**config.mk**
```make
export PLATFORM = asap7
export DESIGN_NAME = vga_bg_scanner
export DESIGN_NICKNAME = d
export VERILOG_FILES = /design/src/rtl/vga_pkg.sv /design/src/rtl/pipe_delay.sv /design/src/rtl/vga_bg_scanner.sv
export SDC_FILE = /design/constraint.sdc
export NUM_CORES = 1
export LEC_CHECK = 0
export ABC_AREA = 1
export BUFFER_PORTS_ARGS = -buffer_cell BUFx4_ASAP7_75t_R
export CORE_ASPECT_RATIO = 1.5
export CORE_MARGIN = 2
export CORE_UTILIZATION = 55
export CORNER = TC
export CTS_BUF_LIST = BUFx2_ASAP7_75t_R BUFx4_ASAP7_75t_R BUFx8_ASAP7_75t_R
export DETAILED_ROUTE_END_ITERATION = 16
export GPL_TIMING_DRIVEN = 0
export MAX_ROUTING_LAYER = M5
export PLACE_DENSITY = 0.88
export SLEW_MARGIN = 20
export SYNTH_ARGS = -nofsm -noshare
export SYNTH_HDL_FRONTEND = slang
export SYNTH_SLANG_ARGS = --single-unit
```
**constraint.sdc**
```tcl
# times in ps, capacitances in fF
create_clock -name clk -period 360 [get_ports clk]
set_clock_uncertainty 15 [all_clocks]
set_input_delay 36 -clock clk [delete_from_list [all_inputs] [get_ports clk]]
set_output_delay 36 -clock clk [all_outputs]
set_load 2 [all_outputs]
```
**src/rtl/vga_pkg.sv**
```systemverilog
// Shared VGA timing defaults, derived raster totals, the RGB444 pixel type and
// the background ROM read latency used to size the sync/blank alignment pipe.
package vga_pkg;

    localparam int H_ACTIVE = 640;
    localparam int H_FRONT  = 16;
    localparam int H_SYNC   = 96;
    localparam int H_BACK   = 48;
    localparam int V_ACTIVE = 480;
    localparam int V_FRONT  = 10;
    localparam int V_SYNC   = 2;
    localparam int V_BACK   = 33;

    localparam int H_TOTAL = H_ACTIVE + H_FRONT + H_SYNC + H_BACK;
    localparam int V_TOTAL = V_ACTIVE + V_FRONT + V_SYNC + V_BACK;

    localparam int ROM_LATENCY = 2;

    typedef struct packed {
        logic [3:0] r;
        logic [3:0] g;
        logic [3:0] b;
    } rgb444_t;

endpackage

```
**src/rtl/pipe_delay.sv**
```systemverilog
// Fixed-depth shift register with a per-bit reset value; every stage is exposed
// on taps so callers can use intermediate delays as well as the final output.
module pipe_delay #(
    parameter int               WIDTH     = 1,
    parameter int               DEPTH     = 2,
    parameter logic [WIDTH-1:0] RESET_VAL = '0
) (
    input  logic                        clk,
    input  logic                        srst,
    input  logic [WIDTH-1:0]            din,
    output logic [DEPTH-1:0][WIDTH-1:0] taps,
    output logic [WIDTH-1:0]            dout
);

    genvar gi;
    generate
        for (gi = 0; gi < DEPTH; gi++) begin : g_stage
            logic [WIDTH-1:0] q_reg;
            if (gi == 0) begin : g_head
                always_ff @(posedge clk) begin
                    if (srst) q_reg <= RESET_VAL;
                    else      q_reg <= din;
                end
            end else begin : g_tail
                always_ff @(posedge clk) begin
                    if (srst) q_reg <= RESET_VAL;
                    else      q_reg <= g_stage[gi-1].q_reg;
                end
            end
            assign taps[gi] = q_reg;
        end
    endgenerate

    assign dout = taps[DEPTH-1];

endmodule

```
**src/rtl/vga_bg_scanner.sv**
```systemverilog
// VGA raster generator that scans a 4x-scaled, horizontally scrolling 128-wide
// background ROM and drives blank-masked RGB444 plus active-low syncs.
module vga_bg_scanner
    import vga_pkg::*;
#(
    parameter int H_ACTIVE = vga_pkg::H_ACTIVE,
    parameter int H_FRONT  = vga_pkg::H_FRONT,
    parameter int H_SYNC   = vga_pkg::H_SYNC,
    parameter int H_BACK   = vga_pkg::H_BACK,
    parameter int V_ACTIVE = vga_pkg::V_ACTIVE,
    parameter int V_FRONT  = vga_pkg::V_FRONT,
    parameter int V_SYNC   = vga_pkg::V_SYNC,
    parameter int V_BACK   = vga_pkg::V_BACK
) (
    input  logic        clk,
    input  logic        reset,
    input  logic [6:0]  scroll_x,
    output logic [6:0]  rom_x,
    output logic [6:0]  rom_y,
    output logic        rom_en,
    input  logic [11:0] rom_color,
    output logic [3:0]  vga_r,
    output logic [3:0]  vga_g,
    output logic [3:0]  vga_b,
    output logic        hsync,
    output logic        vsync,
    output logic        frame_tick
);

    localparam int H_TOT = H_ACTIVE + H_FRONT + H_SYNC + H_BACK;
    localparam int V_TOT = V_ACTIVE + V_FRONT + V_SYNC + V_BACK;

    localparam logic [9:0] H_LAST     = 10'(H_TOT - 1);
    localparam logic [9:0] H_ACT_END  = 10'(H_ACTIVE);
    localparam logic [9:0] HS_START   = 10'(H_ACTIVE + H_FRONT);
    localparam logic [9:0] HS_END     = 10'(H_ACTIVE + H_FRONT + H_SYNC);
    localparam logic [9:0] V_LAST     = 10'(V_TOT - 1);
    localparam logic [9:0] V_ACT_END  = 10'(V_ACTIVE);
    localparam logic [9:0] VS_START   = 10'(V_ACTIVE + V_FRONT);
    localparam logic [9:0] VS_END     = 10'(V_ACTIVE + V_FRONT + V_SYNC);

    logic [9:0] hcount_reg, hcount_next;
    logic [9:0] vcount_reg, vcount_next;
    logic [6:0] scroll_q_reg;
    logic       frame_tick_reg;

    logic       active, hsync_raw, vsync_raw, tick_event;
    logic [7:0] rom_x_sum;

    logic [ROM_LATENCY-1:0][2:0] align_taps;
    logic [2:0]                  align_out;
    logic                        active_d1, active_d2, hsync_d2, vsync_d2;

    rgb444_t rgb_reg;
    logic    hsync_reg, vsync_reg;

    always_comb begin
        hcount_next = hcount_reg + 10'd1;
        vcount_next = vcount_reg;
        if (hcount_reg == H_LAST) begin
            hcount_next = '0;
            vcount_next = (vcount_reg == V_LAST) ? '0 : vcount_reg + 10'd1;
        end
    end

    always_ff @(posedge clk) begin
        if (reset) begin
            hcount_reg <= '0;
            vcount_reg <= '0;
        end else begin
            hcount_reg <= hcount_next;
            vcount_reg <= vcount_next;
        end
    end

    assign active     = (hcount_reg < H_ACT_END) && (vcount_reg < V_ACT_END);
    assign hsync_raw  = !((hcount_reg >= HS_START) && (hcount_reg < HS_END));
    assign vsync_raw  = !((vcount_reg >= VS_START) && (vcount_reg < VS_END));
    assign tick_event = (hcount_reg == 10'd0) && (vcount_reg == V_ACT_END);

    // Scroll is only picked up at the start of vertical blanking so a frame
    // is always drawn with one offset.
    always_ff @(posedge clk) begin
        if (reset) begin
            scroll_q_reg   <= '0;
            frame_tick_reg <= 1'b0;
        end else begin
            frame_tick_reg <= tick_event;
            if (tick_event) scroll_q_reg <= scroll_x;
        end
    end

    assign rom_x_sum = hcount_reg[9:2] + {1'b0, scroll_q_reg};
    assign rom_x     = rom_x_sum[6:0];
    assign rom_y     = vcount_reg[8:2];

    pipe_delay #(
        .WIDTH     (3),
        .DEPTH     (ROM_LATENCY),
        .RESET_VAL (3'b011)
    ) u_align (
        .clk  (clk),
        .srst (reset),
        .din  ({active, hsync_raw, vsync_raw}),
        .taps (align_taps),
        .dout (align_out)
    );

    assign active_d1 = align_taps[0][2];
    assign active_d2 = align_out[2];
    assign hsync_d2  = align_out[1];
    assign vsync_d2  = align_out[0];

    // The ROM holds its output while disabled, so the enable stays up one
    // cycle past the last active pixel to push it through the second stage.
    // It is also held low during reset while the counters sit at (0,0).
    assign rom_en = !reset && (active || active_d1);

    always_ff @(posedge clk) begin
        if (reset) begin
            rgb_reg   <= '0;
            hsync_reg <= 1'b1;
            vsync_reg <= 1'b1;
        end else begin
            rgb_reg   <= active_d2 ? rgb444_t'(rom_color) : '0;
            hsync_reg <= hsync_d2;
            vsync_reg <= vsync_d2;
        end
    end

    assign vga_r      = rgb_reg.r;
    assign vga_g      = rgb_reg.g;
    assign vga_b      = rgb_reg.b;
    assign hsync      = hsync_reg;
    assign vsync      = vsync_reg;
    assign frame_tick = frame_tick_reg;

endmodule
```
# Yosys cells after proc, flatten, opt, wreduce, memory -nomap -nowiden
# Cells that the tools add are included.
# classes
n_addsub,3
order_cmp,6
eq_ne,3
mux,1
bitwise,1
reduce_logical,12
# ops
cell,n
"10-bit by 1-bit adder with 10-bit output, second input constant",2
"10-bit equality test, second input constant",2
"10-bit < comparator, second input constant",2
"10-bit by 9-bit < comparator with 1-bit output, second input constant",2
"10-bit by 9-bit equality test with 1-bit output, second input constant",1
"10-bit greater-or-equal comparator, second input constant",1
"10-bit by 9-bit greater-or-equal comparator with 1-bit output, second input constant",1
10-bit zero test,1
10-bit 2-to-1 mux,1
7-bit adder,1
1-bit logical AND,5
2-bit OR reduction,2
1-bit zero test,3
1-bit logical OR,1
1-bit NOT,1
# word_totals
ff_bits,48
in_bits,21

# Longest topological paths before layout
# Gate-level depths: netlist of the first run.
# depth
ltp_word,4
ltp_mapped,8

# Cells and area by module
# From an unflattened synthesis of the first run, not the netlist that was laid out.
# unflattened
hier_cells,340
area_unflattened_um2,41.218
# modules_own_cells
module,instances,cells_per_inst,area_per_inst_um2,seq_area_each_um2
vga_bg_scanner,1,315,37.995,12.247
pipe_delay,1,25,3.222,1.750

# Worst setup path after synthesis of the first run
# No wires, ideal clock.
# synth_path
path_kind,flip-flop to output port
start,register hcount_reg[2]
end,output rom_x[6]
arrival_time_ps,242.1
t_required_ps,309.0
path_slack_ps,66.9
stages_incl_launch_ff,9
path_buffers,0
cell_sequence,DFFHQNx1 > INVx1 > NAND2x1 > INVx1 > FAx1 > INVx1 > NAND3x1 > NAND2x1 > XOR2x2
# synth_via
elab_chain_cells,1
# synth_rtl
item,line_no,text
"start, declared",vga_bg_scanner.sv:42,"logic [9:0] hcount_reg, hcount_next;"
"start signal, assigned",vga_bg_scanner.sv:71,hcount_reg <= hcount_next;
7-bit adder,vga_bg_scanner.sv:93,"assign rom_x_sum = hcount_reg[9:2] + {1'b0, scroll_q_reg};"
"end, declared",vga_bg_scanner.sv:18,"output logic [6:0] rom_x,"
# Every way passes these cells.

# Worst setup path after layout of the first run
# Same ends and word-level chain as after synthesis.

==> flow_summary.toml, run 1 <==
[run_status]
outcome = "finished, violations left"
failed_checks = "negative setup slack"

[setup_path]
r2r-end = "hcount_reg[9]$_SDFF_PP0_"
setup.reg_to_reg.worst_slack_ps = 69
crit_type = "reg2out"
worst-endpoint-arrival_ps = 309
worst_setup_path_start_kind = "flip-flop"
worst_r2r_startpoint = "hcount_reg[2]$_SDFF_PP0_"
worst-r2r-cell-count = 7
crit_path_end_kind = "primary output"
cp_data_required_time_ps = 309
cp_max_fo = 2

[grt]
groute.usage.overall = 0.0839
grt_busiest_layer = "M3"
number_of_global_route_vias_before_repair = 2734
grt_start_max_net_pins = 17
grt_util_m4 = 0.0198
grt_overflow = 0
grt_pass1_wl_um = 1250
grt.m3_usage = 0.153
gr-usage-m2 = 0.111

[synthesis]
synth_seq_cells = 48
mappedNetlistArea_um2 = 37.5
synth_nets = 325
post_synth.cell_area_avg_um2 = 0.124
synth_top_cell_area_share = 0.373
netlist-cell-type-count = 25
synthesis.instances = 303
netlist_top_cells_area = "DFFHQNx1, NAND2x1, NOR2x1"
post-synth-top-area-cell = "DFFHQNx1"
yosys_warnings = 1
ys_seq_area_frac = 0.373

[cells_and_area]
final_common_cell = "BUFx2"
ff_latch_area_um2 = 14.0
diodes = 0
post_route_cells_drive_above_1_share = 0.394
area_growth_syn_to_fin_pct = 30.0
fillerInstances = 324
multi_input_comb_area_um2 = 19.8
final_design_area_no_fill_um2 = 48.8
most-common-layout-cells = "BUFx2, INVx1, BUFx4"
fin_cells = 476
final_util = 0.755
final_net_count = 425

[pwr]
cellInternalPower_mw = 0.195
ir_drop_mv = 1.61
leakage_nw = 48.6
seq_power_share = 0.601
pwr_density_cell_nw_per_um2 = 5490
netSwitchingFraction = 0.270
combinationalPowerShare = 0.114
power_frac_clock = 0.285
p_sw_mw = 0.0723

[die]
placeable_core_area_um2 = 64.6
chipWidth_um = 10.7
die-area_um2 = 152
initial_utilization = 0.581
dieHeight_um = 14.1
floorplan.io_pins = 51
floorplan.rows = 36

[clocking]
cts.root.buffer_cell = "BUFx2"
tritoncts.num_buffers = 5
clk_transition_reported_paths_ps = 49
insertion_delay_ps = 59
htreeDepth = 2
clock_tree.buffer_depth = 2
numClockSinks = 48
tritoncts = "done"

[sta]
rsz0062_at_grt = "yes"
layout_min_cycle_time_ps = 360
postLayoutSetupSlackWorst_ps = -0.177
post-route-period-util = 1.00
timing_worst_slew_pin_value_ps = 108
final_max_slew_viol_count = 0
hold_violations = 0
finalSetupViolCount = 1
timing.slew.headroom = 0.662
setup_tns_ps = -0.177
max_freq_ghz = 2.78

[drt]
drt-vias-per-instance = 5.74
pre_antenna_drt_iters = 4
route.detailed.wl_per_inst_um = 1.62
drtIter0Drc = 55
via_count = 2733
antenna_violating_nets_post_route = 0
totalWireLength_um = 771
drt_drc_violations_left = 0

[hold_path]
min_path_cells = 4
min_to = "scroll_q_reg[0]$_SDFFE_PP0P_"
hold_class = "in2reg"
min-delay-start = "scroll_x[0]"

[placed_design]
gp_routability_congestion = 0.628
io_buffers = 49
dpl-instance-area_um2 = 44.6
place.detailed.instances = 424
total_half_perimeter_wirelength_after_legalization_and_detailed_placement_um = 589

[flow_run]
reported_max_cap_violation_count = 0
-- how the worst max path moves through the flow --
stage                                            start  endpoint  cells after the start
after floorplan               hcount_reg[2]$_SDFF_PP0_  rom_x[6]                      8
after global placement        hcount_reg[2]$_SDFF_PP0_  rom_x[6]                      9
after detailed placement      hcount_reg[2]$_SDFF_PP0_  rom_x[6]                      9
after CTS                 scroll_q_reg[0]$_SDFFE_PP0P_  rom_x[6]                      9
after global routing          hcount_reg[2]$_SDFF_PP0_  rom_x[6]                      9
final                         hcount_reg[2]$_SDFF_PP0_  rom_x[6]                      9
-- cell type report --
cell class | count | area share
buffer | 17 | 0.0263
sequential | 48 | 0.288
multi-input combinational | 183 | 0.406
clock buffer | 5 | 0.00748
clock inverter | 3 | 0.00568
tap | 72 | 0.0431
timing repair buffer | 93 | 0.173
inverter | 55 | 0.0511
-- metal layers --
metal  vias to the layer above  part of all wire  wire, µm
M7                           -                 0         0
M6                           0                 0         0
M5                           0             0.058        45
M4                          36             0.069        53
M3                         107              0.56       430
M2                        1450              0.31       242
M1                        1140                 -         -
-- worst max-delay path: stages, from the launching register on --
cell and delay [ps]:
DFFHQNx2 69, INVx2 11, NAND2x1 16, INVx1 15
FAx1 30, INVx1 21, NAND3x1 23, NAND2x1 13
XOR2x2 35, BUFx6f 17
-- synth_stat cells --
master	count
AND4x1	3
OR5x1	1
AND3x1	21
AND2x2	9
AOI21x1	19
NAND3x2	1
DFFHQNx1	48
FAx1	1
OAI21x1	13
XNOR2x2	2
NAND3x1	13
XOR2x2	10
OR3x1	4
NOR2x2	3
NOR3x1	4
BUFx3	2
AO21x1	13
NAND2x1	31
INVx1	51
OR4x1	1
NOR2x1	26
INVx2	4
BUFx2	15
OA21x2	7
MAJx2	1
-- repair_timing --
action                     CTS  global route
hold buffers                33             0
setup buffers                9             2
setup endpoints to repair    2             2
resized for setup            5             3
pin swaps                    4             5
hold endpoints to repair    23             0
-- through the flow --
| step | hold WS, ps | power [mW] | worst slack [ps] |
|---|---|---|---|
| floorplan | 24.3 | 0.181 | 66.9 |
| finish | 5.21 | 0.268 | -0.177 |
| CTS | 4.93 | 0.267 | 0.641 |
| global placement | 30.9 | 0.191 | 30.3 |
| global route | 3.19 | 0.273 | -9.47 |
| detailed placement | 31.5 | 0.192 | 28.3 |
-- cell families (layout without fill, tap and decap cells) --
| group | Yosys count | in the layout | synth area share |
|---|---|---|---|
| adders and majority gates | 2 | 2 | 0.00894 |
| DFF | 48 | 48 | 0.373 |
| AOI/OAI and AO/OA | 52 | 52 | 0.149 |
| xor gates and xnor gates | 12 | 12 | 0.0513 |
| and+or+nand+nor | 117 | 117 | 0.318 |
| buffers and inverters | 72 | 173 | 0.0995 |
-- power groups by stage --
stage          logic (mW)  clock network (mW)  registers, mW
2_1_floorplan      0.0133                   0          0.168
4_1_cts            0.0303              0.0758          0.161
5_1_grt            0.0321              0.0801          0.161
3_3_place_gp       0.0231                   0          0.168
6_report           0.0306              0.0763          0.161
3_5_place_dp       0.0235                   0          0.168
No activity file was read; power rests on OpenSTA's default activity.
==> inputs of run 2 (changes only) <==
--- a/config.mk
+++ b/config.mk
@@ -14,7 +14,6 @@
 export CTS_BUF_LIST = BUFx2_ASAP7_75t_R BUFx4_ASAP7_75t_R BUFx8_ASAP7_75t_R
 export DETAILED_ROUTE_END_ITERATION = 16
 export GPL_TIMING_DRIVEN = 0
-export MAX_ROUTING_LAYER = M5
 export PLACE_DENSITY = 0.88
 export SLEW_MARGIN = 20
 export SYNTH_ARGS = -nofsm -noshare
==> run 2 against run 1 <==
  * The flow now finishes without violations
  * First-iteration DRC count down 5.5%
  * Hold slack gained 1.0 ps
  * Register-to-register slack barely moved
  * Fmax grew 0.36%
  * Count of clock-buffer cells in the layout did not move
  * Utilization stayed put
  * Flip-flop and latch count is the same
  * Final cell count is the same
  * Setup slack gained 1.3 ps
  * Routed wire length fell by 0.13%
  * Critical path depth is the same
  * Critical endpoint unchanged
  * Largest cell class unchanged
==> flow_summary.toml, run 2 (synthesis results as in run 1) <==
[pwr]
pwr_density_cell_nw_per_um2 = 5480
netSwitchingFraction = 0.269
ir_drop_mv = 1.61
power_frac_clock = 0.284
leakage_nw = 48.6
p_sw_mw = 0.0717
combinationalPowerShare = 0.115
seq_power_share = 0.602
cellInternalPower_mw = 0.195

[setup_path]
worst_setup_path_start_kind = "flip-flop"
cp_max_fo = 2
worst-r2r-cell-count = 7
setup.reg_to_reg.worst_slack_ps = 70
crit_path_end_kind = "primary output"
worst_r2r_startpoint = "hcount_reg[2]$_SDFF_PP0_"
worst-endpoint-arrival_ps = 308
crit_type = "reg2out"
r2r-end = "hcount_reg[9]$_SDFF_PP0_"
cp_data_required_time_ps = 309

[cells_and_area]
final_common_cell = "BUFx2"
area_growth_syn_to_fin_pct = 30.0
diodes = 0
fin_cells = 476
post_route_cells_drive_above_1_share = 0.394
final_net_count = 425
most-common-layout-cells = "BUFx2, INVx1, BUFx4"

[clocking]
tritoncts.num_buffers = 5
htreeDepth = 2
tritoncts = "done"
numClockSinks = 48
cts.root.buffer_cell = "BUFx2"
insertion_delay_ps = 58
clk_transition_reported_paths_ps = 48
clock_tree.buffer_depth = 2

[placed_design]
place.detailed.instances = 424
total_half_perimeter_wirelength_after_legalization_and_detailed_placement_um = 589
gp_routability_congestion = 0.566
io_buffers = 49

[sta]
post-route-period-util = 0.997
final_max_slew_viol_count = 0
max_freq_ghz = 2.79
hold_violations = 0
hold_ws_ps = 6.21
layout_min_cycle_time_ps = 359
finalSetupViolCount = 0
timing_worst_slew_pin_value_ps = 109
rsz0062_at_grt = "yes"
timing.slew.headroom = 0.659

[drt]
pre_antenna_drt_iters = 3
via_count = 2738
drt-vias-per-instance = 5.75
antenna_violating_nets_post_route = 0
drt_drc_violations_left = 0
totalWireLength_um = 770
route.detailed.wl_per_inst_um = 1.62
drtIter0Drc = 52

[flow_run]
reported_max_cap_violation_count = 0

[hold_path]
min_to = "scroll_q_reg[0]$_SDFFE_PP0P_"
hold_class = "in2reg"
min_path_cells = 4
min-delay-start = "scroll_x[0]"

[die]
dieHeight_um = 14.1
floorplan.rows = 36
initial_utilization = 0.581
die-area_um2 = 152
placeable_core_area_um2 = 64.6
chipWidth_um = 10.7
floorplan.io_pins = 51

[run_status]
outcome = "completed"

[grt]
grt_pass1_wl_um = 1260
number_of_global_route_vias_before_repair = 2732
grt_overflow = 0
grt_start_max_net_pins = 17
groute.usage.overall = 0.0642
run 2: worst max path at each step:
| stage | endpoint | cells past startpoint | from | slack [ps] |
|---|---|---|---|---|
| 2_1_floorplan | rom_x[6] | 8 | hcount_reg[2]$_SDFF_PP0_ | 67 |
| 3_3_place_gp | rom_x[6] | 9 | hcount_reg[2]$_SDFF_PP0_ | 30 |
| 3_5_place_dp | rom_x[6] | 9 | hcount_reg[2]$_SDFF_PP0_ | 28 |
| 4_1_cts | rom_x[6] | 9 | scroll_q_reg[0]$_SDFFE_PP0P_ | 0.7 |
| 5_1_grt | rom_x[6] | 9 | hcount_reg[2]$_SDFF_PP0_ | -9 |
| 6_report | rom_x[6] | 9 | hcount_reg[2]$_SDFF_PP0_ | 1 |
run 2: through the flow:
stage | instance area [µm²] | total power [mW] | util | TNS [ps] | setup slack [ps]
6_report | 48.8 | 0.267 | 0.755 | 0 | 1.10
5_1_grt | 48.8 | 0.273 | 0.755 | -9.07 | -9.07
4_1_cts | 48.5 | 0.267 | 0.752 | 0 | 0.715
3_5_place_dp | 44.6 | 0.192 | 0.691 | 0 | 28.4
3_3_place_gp | 44.6 | 0.191 | 0.691 | 0 | 30.3
2_1_floorplan | 37.5 | 0.181 | - | 0 | 66.9
run 2: area by class of cell:
class	count	area, µm²
Multi-Input combinational cell	183	19.8
Fill cell	324	15.8
Sequential cell	48	14.0
Timing Repair Buffer	93	8.43
Inverter	55	2.49
Tap cell	72	2.10
Buffer	17	1.28
Clock buffer	5	0.365
Clock inverter	3	0.277
run 2: layer usage:
metal  track usage  part of all wire  wire (µm)  up-vias
M7               0                 0          0        -
M6               0                 0          0        0
M5          0.0214             0.049         38        0
M4          0.0188             0.071         55       36
M3           0.156              0.56        433      120
M2           0.111              0.31        242     1442
M1               -                 -          -     1140
run 2: power groups by stage:
| stage | Sequential [mW] | Clock (mW) | Combinational, mW |
|---|---|---|---|
| floorplan | 0.168 | 0 | 0.0133 |
| global placement | 0.168 | 0 | 0.0231 |
| detailed placement | 0.168 | 0 | 0.0235 |
| CTS | 0.161 | 0.0758 | 0.0303 |
| global route | 0.161 | 0.0799 | 0.0321 |
| finish | 0.161 | 0.0757 | 0.0306 |
run 2: worst max-delay path: stages, from the launching register on:
cell	delay, ps
DFFHQNx2	69
INVx2	11
NAND2x1	16
INVx1	15
FAx1	29
INVx1	21
NAND3x1	23
NAND2x1	12
XOR2x2	35
BUFx6f	17
run 2: timing repair:
| item | CTS | global route |
|---|---|---|
| pin swaps | 4 | 5 |
| gates resized for setup | 5 | 3 |
| hold buffers | 33 | 0 |
| endpoints found under the hold margin | 23 | 0 |
| endpoints found under the setup margin | 2 | 2 |
| setup buffers | 9 | 2 |
==> inputs of run 3 (changes only) <==
==> constraint.sdc (replaced) <==
# times in ps, capacitances in fF
create_clock -name clk -period 421 [get_ports clk]
set_clock_uncertainty 15 [all_clocks]
set_input_delay 42.1 -clock clk [delete_from_list [all_inputs] [get_ports clk]]
set_output_delay 42.1 -clock clk [all_outputs]
set_load 2 [all_outputs]
==> run 3 against run 2 <==
  * Final area down 2.7%
  * Combinational power down 19%
  * Die area unchanged
  * Sequential share of layout area grew 0.76 points
  * Register-to-register slack improved by 60 ps
  * Sequential power shrank 14%
  * Global-route usage shrank 0.37 points
  * First-iteration DRC count down 50%
  * Hold slack worse by 3.7 ps
  * Critical path type unchanged
  * Clock power decreased by 14%
  * Critical path depth stayed put
  * Largest cell class unchanged
==> flow_summary.toml, run 3 (synthesis results as in run 1) <==
[sta]
finalSetupViolCount = 0
layout_min_cycle_time_ps = 401
timing_worst_slew_pin_value_ps = 109
max_freq_ghz = 2.49
hold_violations = 0
timing.slew.headroom = 0.658
rsz0062_at_grt = "no"
setup_tns_ps = 0
hold_ws_ps = 2.52
post-route-period-util = 0.953
final_max_slew_viol_count = 0

[die]
floorplan.rows = 36
floorplan.io_pins = 51
dieHeight_um = 14.1
die-area_um2 = 152
placeable_core_area_um2 = 64.6
chipWidth_um = 10.7
initial_utilization = 0.581

[drt]
totalWireLength_um = 760
route.detailed.wl_per_inst_um = 1.65
drt_drc_violations_left = 0
pre_antenna_drt_iters = 3
antenna_violating_nets_post_route = 0
drt-vias-per-instance = 5.80
via_count = 2679
drtIter0Drc = 26

[cells_and_area]
area_growth_syn_to_fin_pct = 26.5
final_net_count = 411
most-common-layout-cells = "INVx1, BUFx2, BUFx4"
diodes = 0
final_design_area_no_fill_um2 = 47.5
fin_cells = 462
final_common_cell = "INVx1"
fillerInstances = 333
post_route_cells_drive_above_1_share = 0.364

[clocking]
insertion_delay_ps = 59
cts.root.buffer_cell = "BUFx2"
htreeDepth = 2
numClockSinks = 48
clk_transition_reported_paths_ps = 49
tritoncts = "done"
tritoncts.num_buffers = 5
clock_tree.buffer_depth = 2

[grt]
grt_pass1_wl_um = 1180
groute.usage.overall = 0.0605
grt_start_max_net_pins = 17
number_of_global_route_vias_before_repair = 2610
grt_overflow = 0

[setup_path]
dominant_cell_type_by_count_on_the_critical_path = "INVx1"
crit_type = "reg2out"
timing.critical_path.cells = "INVx1 -> NAND2x1 -> INVx1 -> FAx1 -> INVx1 -> NAND3x1 -> NAND2x1 -> XOR2x2 -> BUFx4"
crit_family = "buffers and inverters"
worst_setup_path_start_kind = "flip-flop"
crit_path_max_incr_delay_ps = 79
cp_max_fo = 5
worst-endpoint-arrival_ps = 344
worstPathBufferInverterCount = 4
crit_path_end_kind = "primary output"
timing.critical_path.slowest_stage_cell = "DFFHQNx2"
cp_data_required_time_ps = 364

[run_status]
outcome = "completed"

[pwr]
leakage_nw = 45.8
pwr_density_cell_nw_per_um2 = 4790
ir_drop_mv = 1.38

[placed_design]
place.detailed.instances = 424
dpl-instance-area_um2 = 44.6
gp_routability_congestion = 0.566
total_half_perimeter_wirelength_after_legalization_and_detailed_placement_um = 589
io_buffers = 49

[hold_path]
hold_class = "in2reg"

[flow_run]
reported_max_cap_violation_count = 0
## run 3: worst paths after layout
kind              slack (ps)  cells after the start                              startpoint                         end
setup / recovery          20                      9                hcount_reg[2]$_SDFF_PP0_                    rom_x[6]
hold / removal             3                      3                            rom_color[3]         vga_b[3]$_SDFF_PP0_
setup reg to reg         130                      6                hcount_reg[4]$_SDFF_PP0_    hcount_reg[9]$_SDFF_PP0_
hold reg to reg           27                      1  u_align.g_stage[0].q_reg[1]$_SDFF_PP1_  u_align.dout[1]$_SDFF_PP1_
## run 3: power by group
group | internal (mW) | switching [mW] | leakage (nW)
clock | 0.0165 | 0.0484 | 0.674
combinational | 0.0137 | 0.0111 | 34.5
sequential | 0.136 | 0.00180 | 10.6
## run 3: worst min-delay path, cell delays in order
cell,delay [ps]
BUFx2,15
BUFx4,24
AND3x1,16
## run 3: layout make-up
class,count,area (µm²),share of cell area
inverter,55,2.46,0.0519
sequential,48,14.0,0.295
clock buffer,5,0.365,0.00768
multi-input combinational,183,19.8,0.417
tap,72,2.10,0.0442
timing repair buffer,79,7.19,0.151
clock inverter,3,0.277,0.00584
buffer,17,1.27,0.0267
## run 3: metrics by stage
| step | total power, mW | setup WS (ps) | utilization |
|---|---|---|---|
| after floorplan | 0.155 | 122 | - |
| after global placement | 0.164 | 85.2 | 0.691 |
| after detailed placement | 0.164 | 83.3 | 0.691 |
| after CTS | 0.226 | 10.4 | 0.724 |
| after global routing | 0.233 | 9.66 | 0.735 |
| final | 0.227 | 19.9 | 0.735 |
## run 3: repair_timing
action | 4_1_cts | 5_1_grt
setup buffers | 0 | 0
endpoints found under the hold margin | 21 | 10
hold buffers | 20 | 10
gates resized for setup | 0 | 1
setup endpoints to repair | 0 | 1
## run 3: routing by layer
layer	vias to the layer above	routed length, µm	track usage	share of wire
M4	32	46	0.0185	0.061
M5	0	40	0.0209	0.053
M6	0	0	0	0
M3	103	427	0.147	0.56
M7	-	0	0	0
M1	1112	-	-	-
M2	1432	245	0.103	0.32
